<file path="src/rtl/pipe_hazard_ctrl_pkg.sv">
// pipe_ctrl_pkg: shared FSM state encodings and register-address constants for pipe_hazard_ctrl.
package pipe_ctrl_pkg;
  typedef enum logic [1:0] {RUN = 2'd0, DRAIN = 2'd1, INJECT = 2'd2} state_t;
  localparam logic [3:0] REG_ZERO = 4'h0;
  localparam logic [3:0] REG_LINK = 4'hF;
endpackage

</file>
<file path="src/rtl/pipe_hazard_ctrl_if.sv">
// pipe_hazard_ctrl_if: pipeline-to-hazard-controller bundle.
// Hazard sources: ex_mem_re, ex_we, ex_dst_addr, id_p*_addr/used, branch_taken, mem_busy, ex_send, tx_full, irq_req.
// Controls: pc_hold, stall_*, flush_*, ex_mem_bubble, store_current, irq_ack. master = pipeline, slave = controller.
interface pipe_hazard_ctrl_if;
  logic       ex_mem_re;
  logic       ex_we;
  logic [3:0] ex_dst_addr;
  logic [3:0] id_p0_addr;
  logic [3:0] id_p1_addr;
  logic       id_p0_used;
  logic       id_p1_used;
  logic       branch_taken;
  logic       mem_busy;
  logic       ex_send;
  logic       tx_full;
  logic       irq_req;
  logic       pc_hold;
  logic       stall_if_id;
  logic       stall_id_ex;
  logic       stall_ex_mem;
  logic       flush_if_id;
  logic       flush_id_ex;
  logic       ex_mem_bubble;
  logic       store_current;
  logic       irq_ack;
  modport master (
    output ex_mem_re, ex_we, ex_dst_addr, id_p0_addr, id_p1_addr, id_p0_used, id_p1_used,
           branch_taken, mem_busy, ex_send, tx_full, irq_req,
    input  pc_hold, stall_if_id, stall_id_ex, stall_ex_mem, flush_if_id, flush_id_ex,
           ex_mem_bubble, store_current, irq_ack
  );
  modport slave (
    input  ex_mem_re, ex_we, ex_dst_addr, id_p0_addr, id_p1_addr, id_p0_used, id_p1_used,
           branch_taken, mem_busy, ex_send, tx_full, irq_req,
    output pc_hold, stall_if_id, stall_id_ex, stall_ex_mem, flush_if_id, flush_id_ex,
           ex_mem_bubble, store_current, irq_ack
  );
endinterface

</file>
<file path="src/rtl/pipe_hazard_ctrl_hazard_detect.sv">
// hazard_detect: combinational load-use and SPART transmit-wait detection.
// Inputs: ID/EX load/write/destination, decode sources and usage, ex_send, tx_full. Outputs: load_use, tx_wait.
module hazard_detect
  import pipe_ctrl_pkg::*;
(
  input  logic       ex_mem_re,
  input  logic       ex_we,
  input  logic [3:0] ex_dst_addr,
  input  logic [3:0] id_p0_addr,
  input  logic [3:0] id_p1_addr,
  input  logic       id_p0_used,
  input  logic       id_p1_used,
  input  logic       ex_send,
  input  logic       tx_full,
  output logic       load_use,
  output logic       tx_wait
);
  // R0 reads as zero, so a load targeting it never feeds a consumer
  assign load_use = ex_mem_re & ex_we & (ex_dst_addr != REG_ZERO) &
                    ((id_p0_used & (id_p0_addr == ex_dst_addr)) |
                     (id_p1_used & (id_p1_addr == ex_dst_addr)));
  assign tx_wait  = ex_send & tx_full;
endmodule

</file>
<file path="src/rtl/pipe_hazard_ctrl.sv">
// pipe_hazard_ctrl: stall/flush/interrupt-injection sequencer for the 5-stage pipeline.
// Ports: clk, rst (sync, active-low), bus (pipe_hazard_ctrl_if.slave), state_o (debug FSM state),
// stall_cnt/flush_cnt (performance counters, present only with PIPE_PERF_CNT_EN defined, else tied to 0).
module pipe_hazard_ctrl
  import pipe_ctrl_pkg::*;
#(
  parameter int DRAIN_CYCLES = 2,
  parameter int CNT_W        = 16
) (
  input  logic                clk,
  input  logic                rst,
  pipe_hazard_ctrl_if.slave   bus,
  output logic [1:0]          state_o,
  output logic [CNT_W-1:0]    stall_cnt,
  output logic [CNT_W-1:0]    flush_cnt
);
  localparam logic [2:0] LAST = 3'(DRAIN_CYCLES - 1);
  state_t     state_q, state_d;
  logic [2:0] cnt_q, cnt_d;
  logic       ack_q, ack_d;
  logic       load_use, tx_wait;
  logic       ph, sif, sie, sem, fif, fie, bub, sc, ack;
  hazard_detect u_hd (
    .ex_mem_re   (bus.ex_mem_re),
    .ex_we       (bus.ex_we),
    .ex_dst_addr (bus.ex_dst_addr),
    .id_p0_addr  (bus.id_p0_addr),
    .id_p1_addr  (bus.id_p1_addr),
    .id_p0_used  (bus.id_p0_used),
    .id_p1_used  (bus.id_p1_used),
    .ex_send     (bus.ex_send),
    .tx_full     (bus.tx_full),
    .load_use    (load_use),
    .tx_wait     (tx_wait)
  );
  always_comb begin
    state_d = state_q;
    cnt_d   = cnt_q;
    {ph, sif, sie, sem, fif, fie, bub, sc, ack} = '0;
    if (bus.mem_busy) begin
      {ph, sif, sie, sem} = '1;
    end else if (tx_wait) begin
      {ph, sif, sie, bub} = '1;
    end else if (bus.branch_taken) begin
      // an interrupt in flight restarts draining so the saved PC is the branch target
      {fif, fie} = '1;
      if (state_q != RUN) begin
        state_d = DRAIN;
        cnt_d   = '0;
      end
    end else if (load_use) begin
      {ph, sif, fie} = '1;
    end else if (state_q == RUN) begin
      // ack_q blocks re-acceptance in the cycle right after an acknowledge
      if (bus.irq_req && !ack_q) begin
        {ph, fif} = '1;
        state_d   = DRAIN;
        cnt_d     = '0;
      end
    end else if (state_q == DRAIN) begin
      if (!bus.irq_req) begin
        state_d = RUN;
      end else begin
        {ph, fif} = '1;
        state_d   = (cnt_q == LAST) ? INJECT : DRAIN;
        cnt_d     = (cnt_q == LAST) ? cnt_q : cnt_q + 3'd1;
      end
    end else if (state_q == INJECT) begin
      {sc, ack} = '1;
      state_d   = RUN;
    end else begin
      state_d = RUN;
    end
    ack_d = ack;
    if (!rst) {ph, sif, sie, sem, fif, fie, bub, sc, ack} = '0;
  end
  always_ff @(posedge clk) begin
    if (!rst) begin
      state_q <= RUN;
      cnt_q   <= '0;
      ack_q   <= 1'b0;
    end else begin
      state_q <= state_d;
      cnt_q   <= cnt_d;
      ack_q   <= ack_d;
    end
  end
  assign bus.pc_hold       = ph;
  assign bus.stall_if_id   = sif;
  assign bus.stall_id_ex   = sie;
  assign bus.stall_ex_mem  = sem;
  assign bus.flush_if_id   = fif;
  assign bus.flush_id_ex   = fie;
  assign bus.ex_mem_bubble = bub;
  assign bus.store_current = sc;
  assign bus.irq_ack       = ack;
  assign state_o           = rst ? state_q : RUN;
`ifdef PIPE_PERF_CNT_EN
  logic [CNT_W-1:0] stall_cnt_q, stall_cnt_d, flush_cnt_q, flush_cnt_d;
  always_comb begin
    stall_cnt_d = stall_cnt_q + CNT_W'(ph & ~&stall_cnt_q);
    flush_cnt_d = flush_cnt_q + CNT_W'(fie & ~&flush_cnt_q);
  end
  always_ff @(posedge clk) begin
    if (!rst) begin
      stall_cnt_q <= '0;
      flush_cnt_q <= '0;
    end else begin
      stall_cnt_q <= stall_cnt_d;
      flush_cnt_q <= flush_cnt_d;
    end
  end
  assign stall_cnt = rst ? stall_cnt_q : '0;
  assign flush_cnt = rst ? flush_cnt_q : '0;
`else
  assign stall_cnt = '0;
  assign flush_cnt = '0;
`endif
endmodule

</file>
<file path="src/flat_wrapper.sv">
// flat-port wrapper written by rule: the top's interface ports become plain ports
module pipe_hazard_ctrl_flat import pipe_ctrl_pkg::*;
#(
  parameter int DRAIN_CYCLES = 2,
  parameter int CNT_W        = 16
)
  (clk, rst, state_o, stall_cnt, flush_cnt, bus_ex_mem_re, bus_ex_we, bus_ex_dst_addr, bus_id_p0_addr, bus_id_p1_addr, bus_id_p0_used, bus_id_p1_used, bus_branch_taken, bus_mem_busy, bus_ex_send, bus_tx_full, bus_irq_req, bus_pc_hold, bus_stall_if_id, bus_stall_id_ex, bus_stall_ex_mem, bus_flush_if_id, bus_flush_id_ex, bus_ex_mem_bubble, bus_store_current, bus_irq_ack);
  pipe_hazard_ctrl_if bus_i ();
  input  logic clk;
  input  logic rst;
  output logic [1:0] state_o;
  output logic [CNT_W-1:0] stall_cnt;
  output logic [CNT_W-1:0] flush_cnt;
  input wire logic [$bits(bus_i.ex_mem_re)-1:0] bus_ex_mem_re;
  input wire logic [$bits(bus_i.ex_we)-1:0] bus_ex_we;
  input wire logic [$bits(bus_i.ex_dst_addr)-1:0] bus_ex_dst_addr;
  input wire logic [$bits(bus_i.id_p0_addr)-1:0] bus_id_p0_addr;
  input wire logic [$bits(bus_i.id_p1_addr)-1:0] bus_id_p1_addr;
  input wire logic [$bits(bus_i.id_p0_used)-1:0] bus_id_p0_used;
  input wire logic [$bits(bus_i.id_p1_used)-1:0] bus_id_p1_used;
  input wire logic [$bits(bus_i.branch_taken)-1:0] bus_branch_taken;
  input wire logic [$bits(bus_i.mem_busy)-1:0] bus_mem_busy;
  input wire logic [$bits(bus_i.ex_send)-1:0] bus_ex_send;
  input wire logic [$bits(bus_i.tx_full)-1:0] bus_tx_full;
  input wire logic [$bits(bus_i.irq_req)-1:0] bus_irq_req;
  output wire logic [$bits(bus_i.pc_hold)-1:0] bus_pc_hold;
  output wire logic [$bits(bus_i.stall_if_id)-1:0] bus_stall_if_id;
  output wire logic [$bits(bus_i.stall_id_ex)-1:0] bus_stall_id_ex;
  output wire logic [$bits(bus_i.stall_ex_mem)-1:0] bus_stall_ex_mem;
  output wire logic [$bits(bus_i.flush_if_id)-1:0] bus_flush_if_id;
  output wire logic [$bits(bus_i.flush_id_ex)-1:0] bus_flush_id_ex;
  output wire logic [$bits(bus_i.ex_mem_bubble)-1:0] bus_ex_mem_bubble;
  output wire logic [$bits(bus_i.store_current)-1:0] bus_store_current;
  output wire logic [$bits(bus_i.irq_ack)-1:0] bus_irq_ack;
  assign bus_i.ex_mem_re = bus_ex_mem_re;
  assign bus_i.ex_we = bus_ex_we;
  assign bus_i.ex_dst_addr = bus_ex_dst_addr;
  assign bus_i.id_p0_addr = bus_id_p0_addr;
  assign bus_i.id_p1_addr = bus_id_p1_addr;
  assign bus_i.id_p0_used = bus_id_p0_used;
  assign bus_i.id_p1_used = bus_id_p1_used;
  assign bus_i.branch_taken = bus_branch_taken;
  assign bus_i.mem_busy = bus_mem_busy;
  assign bus_i.ex_send = bus_ex_send;
  assign bus_i.tx_full = bus_tx_full;
  assign bus_i.irq_req = bus_irq_req;
  assign bus_pc_hold = bus_i.pc_hold;
  assign bus_stall_if_id = bus_i.stall_if_id;
  assign bus_stall_id_ex = bus_i.stall_id_ex;
  assign bus_stall_ex_mem = bus_i.stall_ex_mem;
  assign bus_flush_if_id = bus_i.flush_if_id;
  assign bus_flush_id_ex = bus_i.flush_id_ex;
  assign bus_ex_mem_bubble = bus_i.ex_mem_bubble;
  assign bus_store_current = bus_i.store_current;
  assign bus_irq_ack = bus_i.irq_ack;
  pipe_hazard_ctrl #(.DRAIN_CYCLES(DRAIN_CYCLES), .CNT_W(CNT_W)) u_core (.clk(clk), .rst(rst), .bus(bus_i), .state_o(state_o), .stall_cnt(stall_cnt), .flush_cnt(flush_cnt));
endmodule
</file>
<file path="config.mk">
export PLATFORM = ihp-sg13g2
export DESIGN_NAME = pipe_hazard_ctrl_flat
export DESIGN_NICKNAME = d
export VERILOG_FILES = /design/src/rtl/pipe_hazard_ctrl_pkg.sv /design/src/rtl/pipe_hazard_ctrl_if.sv /design/src/rtl/pipe_hazard_ctrl_hazard_detect.sv /design/src/rtl/pipe_hazard_ctrl.sv /design/src/flat_wrapper.sv
export SDC_FILE = /design/constraint.sdc
export NUM_CORES = 1
export LEC_CHECK = 0
export BUFFER_PORTS_ARGS = -buffer_cell sg13g2_buf_2
export CORE_AREA = 20 20 83 86
export DETAILED_ROUTE_END_ITERATION = 8
export DIE_AREA = 0 0 103 106
export PLACE_DENSITY = 0.69
export RECOVER_POWER = 100
export SYNTH_ARGS = -nofsm -noshare
export SYNTH_HDL_FRONTEND = slang
export SYNTH_SLANG_ARGS = --single-unit
export TNS_END_PERCENT = 20
</file>
<file path="constraint.sdc">
create_clock -name clk -period 3.55 [get_ports clk]
set_input_delay 0.8875 -clock clk [delete_from_list [all_inputs] [get_ports clk]]
set_output_delay 0.8875 -clock clk [all_outputs]
set_load 0.05 [all_outputs]
</file>
==> results.toml, run 1 <==
[logic_synthesis]
yosysSeqAreaShare = 0.223
syn_avg_cell_area_um2 = 11.1
synth-simple-area-share = 0.380
ys_top_cells_by_count = "35 x buf_1, 9 x nor2_1, 7 x a21oi_1, 7 x nand2b_1"
synthMuxAreaShare = 0.0138
yosys_register_bits = 6
yosysMostFrequentCell = "buf_1"
mappedNetlistArea_um2 = 1320
ys_types = 28
synthTopCellsByArea = "dfrbpq_1 22%, buf_1 19%, nor2_1 5.0%, a21oi_1 4.8%, nand2b_1 4.8%"
synth_compound_area_frac = 0.107
synth_top_flop_cell = "dfrbpq_1"
syn_inst = 119
synth_top_area_cell = "dfrbpq_1"
ys_warn_count = 1
synth_top_area_frac = 0.223
synth_comb_area_leader = "simple AND/OR/NAND/NOR gates"
synth_xor_area_frac = 0.0551

[floorplanning]
die_y_um = 106
core_area_um2 = 3770
dieArea_um2 = 10900
taps = 0
die_w_um = 103
row_count = 16
io_pins = 66
initial_core_util = 0.349

[worst_setup_path]
arrival_ns = 2.03
path_class = "input pin to output pin"
critPathRequiredTime_ns = 2.66
cp_slowest_cell = "nor3_1"
rrSetupSlack_ns = 2.54
worstSetupPathDepth = 7
cp-end-kind = "output pin"
crit_path_end = "bus_stall_if_id"
crit_fanout = 5
cpLargestDelayFamily = "simple AND/OR/NAND/NOR gates"
rr_endpoint = "u_core.cnt_q[1]"
setup.worst_path.start = "bus_ex_dst_addr[1]"
crit_buf_inv = 2
crit_top_cell = "buf_1"
path_cells = "buf_1 > or4_1 > nand3_1 > nor3_1 > o21ai_1 > a21oi_1 > buf_1"
cp-start-kind = "input pin"
r2r-start = "u_core.state_q[1]"
reg2regPathDepth = 6
slowest_delay_ns = 0.29

[place]
gp_congestion = 0.582
place_area_um2 = 1650
numPortBuffers = 33
numPlacedInstances = 156
dp_slack_ns = 0.765
dp_hpwl_um = 3360

[cts]
cts.repair.resized = 0
insertion_delay_ns = 0.14
cts_root_buf = "buf_2"
cts.sinks = 6
cts_made_buffers = 3
cts_tree = "built"
cts_setup_buffers = 0
clkTransAtPathRegs_ns = 0.04
cts_max_level = 1
cts_buffer_depth = 2
cts_hold_buf = 0

[power_and_ir_drop]
p_leak_nw = 135
vdd_drop_max_mv = 0.534
finalPower_mw = 0.199
p_per_area_nw_per_um2 = 121

[hold_path]
worstHoldPathType = "flip-flop to flip-flop"

[global_routing]
grt_pass1_vias = 815
grt_usage = 0.0486
grt_pass1_wl_um = 5570
grt_max_degree = 9
grt_overflow = 0
antenna_found_initial = 0

[timing]
whs_ns = 0.339
fmax_mhz = 342
setup_viol = 0
fin_ws_ns = 0.630
layout_min_cycle_time_ns = 2.92
hold_viol_final = 0
worstMarginPinSlew_ns = 0.306
finalSetupTns_ns = 0
drv_fanout = 0
period_share = 0.823
worst_slew_margin_rel = 0.878
rsz0062_at_grt = "false"
maxSlewViolCount = 0
skew_ns = 0.00184

[cells_and_area]
final_core_util = 0.436
drive_gt1_frac = 0.157
final_cells = 159
n_fill_cell = 260
final_area_um2 = 1640
design.final.nets = 184
antenna_cells = 0
synthToLayoutAreaGrowth_pct = 24.8

[drt]
wl_metal3_um = 1530
ant_nets = 0
drt_iter0_drc = 56
routed_wl_um = 3710
firstDrtPassIters = 4
wl_metal4_um = 58
route.detailed.drc = 0
vias = 771
avgViaCountPerCell = 4.85
wl_metal2_um = 2130
post_drt_wl_per_cell_um = 23.4

[status]
outcome = "finished, final reports clean"

[flow_run]
cap_viol_max_count = 0
[report_power, final]
part | internal, mW | switching, mW
Sequential | 0.0922 | 0.000469
Combinational | 0.0159 | 0.0582
Clock | 0.0166 | 0.0150
[sequential cells by signal (all words and copies together), names as in the netlist]
| register | flops |
|---|---|
| u_core.ack_q | 1 |
| u_core.cnt_q | 3 |
| u_core.state_q | 2 |
[cells in the final DEF, fill, tap and decap left out]
| cell | n |
|---|---|
| and3_1 | 1 |
| a21o_1 | 1 |
| or2_1 | 2 |
| nor2b_1 | 1 |
| xor2_1 | 1 |
| nor4_1 | 2 |
| inv_1 | 4 |
| mux2_1 | 1 |
| nand4_1 | 3 |
| nand3b_1 | 2 |
| nand3_1 | 5 |
| nand2b_1 | 7 |
| nor3_1 | 6 |
| tiehi | 6 |
| buf_2 | 24 |
| xnor2_1 | 4 |
| tielo | 32 |
| or4_1 | 1 |
| and2_1 | 4 |
| and4_1 | 2 |
| nor2_1 | 9 |
| buf_1 | 15 |
| a21oi_1 | 7 |
| nand2_1 | 6 |
| a221oi_1 | 2 |
| dfrbpq_1 | 6 |
| nor4_2 | 1 |
| o21ai_1 | 4 |
[worst min-delay path by stage]
stage,cells after the start,slack (ns),startpoint,to
CTS,2,0.34,u_core.cnt_q[1],u_core.cnt_q[1]
global route,2,0.36,u_core.cnt_q[1],u_core.cnt_q[1]
global placement,2,0.34,u_core.cnt_q[1],u_core.cnt_q[1]
detailed placement,2,0.33,u_core.cnt_q[1],u_core.cnt_q[1]
finish,2,0.34,u_core.cnt_q[1],u_core.cnt_q[1]
floorplan,2,0.30,u_core.cnt_q[2],u_core.cnt_q[2]
[worst register-to-register path, delay by kind of cell (launching register included)]
kind               cells  stage delay, ns
DFF                    1            0.21
AOI/OAI and AO/OA      2            0.18
and+or+nand+nor        4            0.49
[per-layer routing]
metal | up-vias | GRT usage | share of wire
Metal4 | 0 | 0 | 0.016
Metal5 | - | 0 | 0
Metal1 | 416 | - | -
Metal3 | 16 | 0.0714 | 0.41
Metal2 | 339 | 0.132 | 0.57
[final cells by class]
type | instances | area [um2] | area share
Timing Repair Buffer | 36 | 299 | 0.182
Tie cell | 38 | 276 | 0.168
Inverter | 4 | 21.8 | 0.0132
Sequential cell | 6 | 294 | 0.179
Multi-Input combinational cell | 72 | 726 | 0.442
Clock buffer | 3 | 27.2 | 0.0166
[cells by family after synthesis]
group	after synthesis
xor gates and xnor gates	5
muxes	1
buffers and inverters	39
other	2
AOI/OAI and AO/OA	14
DFF	6
and+or+nand+nor	52
Power figures use the tool's default switching activity.
==> inputs of run 2 (changes only) <==
clock period = 2.99 ns   (was 3.55 ns; I/O delays follow)
==> results.toml, run 2 (synthesized netlist as in run 1, its figures left out) <==
[status]
outcome = "finished, final reports clean"

[cts]
cts_made_buffers = 3
cts.sinks = 6
cts.repair.resized = 0
cts_root_buf = "buf_2"
cts_max_level = 1
cts_tree = "built"
cts_buffer_depth = 2
clkTransAtPathRegs_ns = 0.04
cts_setup_buffers = 0
cts_hold_buf = 0
insertion_delay_ns = 0.14

[timing]
period_share = 0.872
fmax_mhz = 383
skew_ns = 0.000202
worstMarginPinSlew_ns = 0.241
setup_viol = 0
drv_fanout = 0
rsz0062_at_grt = "false"
finalSetupTns_ns = 0
hold_viol_final = 0
layout_min_cycle_time_ns = 2.61
worst_slew_margin_rel = 0.904
maxSlewViolCount = 0

[floorplanning]
die_w_um = 103
core_area_um2 = 3770
die_y_um = 106
initial_core_util = 0.349
dieArea_um2 = 10900
row_count = 16
taps = 0
io_pins = 66

[worst_setup_path]
setup.worst_path.start = "bus_ex_dst_addr[1]"
r2r-start = "u_core.state_q[1]"
slowest_delay_ns = 0.27
crit_fanout = 5
reg2regPathDepth = 6
cp_slowest_cell = "nor4_2"
crit_top_cell = "buf_1"
arrival_ns = 1.86
cp-end-kind = "output pin"
path_class = "input pin to output pin"
path_cells = "buf_1 > or4_1 > nand3_1 > nor4_2 > o21ai_1 > a21oi_1 > buf_1"
cp-start-kind = "input pin"
critPathRequiredTime_ns = 2.24
rr_endpoint = "u_core.cnt_q[1]"
rrSetupSlack_ns = 1.95
crit_path_end = "bus_stall_if_id"

[hold_path]
whs_path_depth = 2
worstHoldPathType = "flip-flop to flip-flop"

[place]
gp_congestion = 0.568
dp_hpwl_um = 3370
numPortBuffers = 33
numPlacedInstances = 156

[cells_and_area]
n_fill_cell = 253
largest_reg_flops = 3
final_common_cell = "tielo"
layout_common_cells = "32 x tielo, 24 x buf_2, 15 x buf_1"
top_regs = "u_core.cnt_q: 3 flops, u_core.state_q: 2 flops, u_core.ack_q: 1 flops"
drive_gt1_frac = 0.170
multi_input_area_um2 = 744
antenna_cells = 0
ff_latch_area_um2 = 294
synthToLayoutAreaGrowth_pct = 26.2
top_register = "u_core.cnt_q"
final_cells = 159
design.final.nets = 184

[global_routing]
grt_overflow = 0
grt_usage = 0.0493
antenna_found_initial = 0
grt_max_degree = 9
grt_pass1_vias = 835
grt_pass1_wl_um = 5700

[drt]
post_drt_wl_per_cell_um = 23.2
vias = 756
route.detailed.drc = 0
routed_wl_um = 3690
firstDrtPassIters = 2
drt_iter0_drc = 63
ant_nets = 0
avgViaCountPerCell = 4.75

[power_and_ir_drop]
p_leak_nw = 135
p_per_area_nw_per_um2 = 142
vdd_drop_max_mv = 0.375

[flow_run]
cap_viol_max_count = 0
## run 2: worst min path at each step
| stage | startpoint | endpoint | slack (ns) |
|---|---|---|---|
| after floorplan | u_core.cnt_q[2] | u_core.cnt_q[2] | 0.30 |
| after global placement | u_core.cnt_q[1] | u_core.cnt_q[1] | 0.34 |
| after detailed placement | u_core.cnt_q[2] | u_core.cnt_q[2] | 0.34 |
| after CTS | u_core.cnt_q[2] | u_core.cnt_q[2] | 0.35 |
| after global routing | u_core.cnt_q[1] | u_core.cnt_q[1] | 0.36 |
| final | u_core.cnt_q[2] | u_core.cnt_q[2] | 0.35 |
## run 2: power by group
group	switching [mW]	internal, mW
logic	0.0698	0.0189
registers	0.000521	0.110
clock network	0.0174	0.0197
total	0.0878	0.148
## run 2: final cells by class
class,count,share of cell area
flip-flops and latches,6,0.177
multi-input cells,72,0.448
tie cells,38,0.166
clock buffers,3,0.0164
repair buffers,36,0.180
inverters,4,0.0131
## run 2: through the flow
stage | setup WS (ns) | total power, mW | area (um2) | hold slack [ns] | utilization
final | 0.382 | 0.236 | 1660 | 0.345 | 0.440
after floorplan | 0.268 | 0.187 | 1590 | 0.301 | -
after global placement | 0.508 | 0.198 | 1660 | 0.338 | 0.439
after CTS | 0.475 | 0.236 | 1680 | 0.348 | 0.446
after global routing | 0.261 | 0.247 | 1660 | 0.359 | 0.440
after detailed placement | 0.474 | 0.199 | 1660 | 0.336 | 0.439
## run 2: worst max-delay path, delay by kind of cell
kind / cells / cell delay [ns]
buffers and inverters: 2 / 0.32
AO/OA/AOI/OAI: 2 / 0.28
AND/OR/NAND/NOR: 3 / 0.52
## run 2: layer usage
layer	track usage	up-vias	wire, um
Metal5	0	-	0
Metal4	0.00184	0	72
Metal3	0.0711	11	1530
Metal2	0.134	330	2090
Metal1	-	415	-
==> inputs of run 3 (changes only) <==
PLACE_DENSITY = 0.68   (was 0.69)
SETUP_SLACK_MARGIN = 0.1   (was not set)
SYNTH_HIERARCHICAL = 1   (was not set)
==> results.toml, run 3 <==
[logic_synthesis]
ys_types = 30
synth_top_area_frac = 0.232
synth_top_area_cell = "dfrbpq_1"
ys_warn_count = 5
yosysSeqAreaShare = 0.232
syn_inst = 111
synth_top_flop_cell = "dfrbpq_1"
syn_avg_cell_area_um2 = 11.4
ys_top_cells_by_count = "33 x buf_1, 7 x a21oi_1"
mappedNetlistArea_um2 = 1270
yosys_register_bits = 6
synthTopCellsByArea = "dfrbpq_1 23%, buf_1 19%, xor2_1 6.9%, a21oi_1 5.0%, and2_1 4.3%"
yosysMostFrequentCell = "buf_1"

[drt]
avgViaCountPerCell = 4.91
post_drt_wl_per_cell_um = 23.5
routed_wl_um = 3550
drt_iter0_drc = 65
ant_nets = 0
route.detailed.drc = 0
firstDrtPassIters = 4
vias = 741

[hold_path]
whs_path_depth = 2
min_to = "u_core/cnt_q[0]"
hp-start = "u_core/cnt_q[0]"
worstHoldPathType = "flip-flop to flip-flop"

[cells_and_area]
antenna_cells = 0
top_register = "u_core/cnt_q"
final_common_cell = "tielo"
layout_common_cells = "32 x tielo, 25 x buf_2, 12 x buf_1"
largest_reg_flops = 3
design.final.nets = 176
top_regs = "u_core/cnt_q: 3 flops, u_core/state_q: 2 flops, u_core/ack_q: 1 flops"
n_fill_cell = 269
drive_gt1_frac = 0.179
synthToLayoutAreaGrowth_pct = 25.6

[timing]
layout_min_cycle_time_ns = 2.65
hold_viol_final = 0
setup_viol = 0
skew_ns = 0.00186
finalSetupTns_ns = 0
period_share = 0.887
rsz0062_at_grt = "false"
drv_fanout = 0
fmax_mhz = 377
maxSlewViolCount = 0
worst_slew_margin_rel = 0.905
worstMarginPinSlew_ns = 0.237

[place]
gp_congestion = 0.601
numPortBuffers = 33
dp_hpwl_um = 3210

[cts]
cts_hold_buf = 0
cts_max_level = 1
cts_buffer_depth = 2
cts_root_buf = "buf_2"
cts.repair.resized = 0
insertion_delay_ns = 0.14
cts_setup_buffers = 0
cts.sinks = 6
cts_tree = "built"
clkTransAtPathRegs_ns = 0.03
cts_made_buffers = 3

[flow_run]
cap_viol_max_count = 0

[worst_setup_path]
cp-start-kind = "input pin"
rrSetupSlack_ns = 2.00
critPathRequiredTime_ns = 2.24
path_class = "input pin to output pin"
crit_fanout = 3
rr_endpoint = "u_core/cnt_q[2]"
cp-end-kind = "output pin"
path_cells = "buf_1 > xor2_1 > nor3_1 > nand3_1 > a21oi_1 > inv_4 > o21ai_1 > nor2_1 > nor2_1 > buf_1"
slowest_delay_ns = 0.21
arrival_ns = 1.91
reg2regPathDepth = 4
cp_slowest_cell = "buf_1"
r2r-start = "u_core/state_q[0]"

[status]
outcome = "finished, final reports clean"

[floorplanning]
core_area_um2 = 3770
io_pins = 66
initial_core_util = 0.336
die_w_um = 103
taps = 0
row_count = 16
dieArea_um2 = 10900
die_y_um = 106

[global_routing]
grt_pass1_vias = 768
antenna_found_initial = 0
grt_pass1_wl_um = 5270
grt_overflow = 0
grt_max_degree = 9
grt_usage = 0.0462

[power_and_ir_drop]
finalPower_mw = 0.232
vdd_drop_max_mv = 1.50
p_leak_nw = 136
p_per_area_nw_per_um2 = 146
==> run 3: stage by stage <==
step | hold WS, ns | area (um2) | utilization | instances | setup WS (ns)
finish | 0.318 | 1590 | 0.422 | 151 | 0.337
floorplan | 0.287 | 1540 | - | 147 | 0.350
detailed placement | 0.308 | 1610 | 0.425 | 148 | 0.424
global route | 0.356 | 1590 | 0.422 | 151 | 0.193
global placement | 0.313 | 1610 | 0.425 | 148 | 0.463
CTS | 0.319 | 1630 | 0.433 | 151 | 0.418
==> run 3: kinds of logic after synthesis <==
kind of cell,share of synthesized area
buffers and inverters,0.219
and+or+nand+nor,0.319
other,0.0115
xor gates and xnor gates,0.0917
AOI/OAI and AO/OA,0.126
DFF,0.232
==> run 3: worst max path at each step <==
stage | start | endpoint | slack [ns] | cells past startpoint
6_report | bus_ex_dst_addr[0] | bus_pc_hold | 0.34 | 10
5_1_grt | bus_ex_dst_addr[0] | bus_stall_if_id | 0.19 | 9
4_1_cts | bus_ex_dst_addr[1] | bus_pc_hold | 0.42 | 10
3_5_place_dp | bus_ex_dst_addr[1] | bus_pc_hold | 0.42 | 10
3_3_place_gp | bus_ex_dst_addr[3] | bus_stall_if_id | 0.46 | 9
2_1_floorplan | bus_ex_dst_addr[2] | bus_pc_hold | 0.35 | 8
==> run 3: report_power, final <==
part	internal (mW)	switching [mW]	total (mW)
Sequential	0.109	0.000840	0.110
Combinational	0.0176	0.0679	0.0856
Clock	0.0196	0.0166	0.0363
Total	0.147	0.0854	0.232
==> run 3: layout make-up <==
| cell class | instances | area (um2) | share of cell area |
|---|---|---|---|
| tie cells | 38 | 276 | 0.173 |
| flip-flops and latches | 6 | 294 | 0.185 |
| inverters | 6 | 38.1 | 0.0239 |
| clock buffers | 3 | 27.2 | 0.0171 |
| multi-input cells | 64 | 670 | 0.421 |
| repair buffers | 34 | 287 | 0.180 |
==> run 3: metal layers <==
| metal | wire length [um] | part of all wire | GRT usage | vias up |
|---|---|---|---|---|
| Metal2 | 1870 | 0.53 | 0.120 | 329 |
| Metal4 | 94 | 0.026 | 0 | 0 |
| Metal5 | 0 | 0 | 0 | - |
| Metal1 | - | - | - | 390 |
| Metal3 | 1580 | 0.45 | 0.0721 | 22 |
==> run 3: critical path, delay by kind of cell <==
family | cells | cell delay (ns)
compound gates | 2 | 0.33
xor+xnor | 1 | 0.11
buf+inv | 3 | 0.35
simple gates | 4 | 0.36
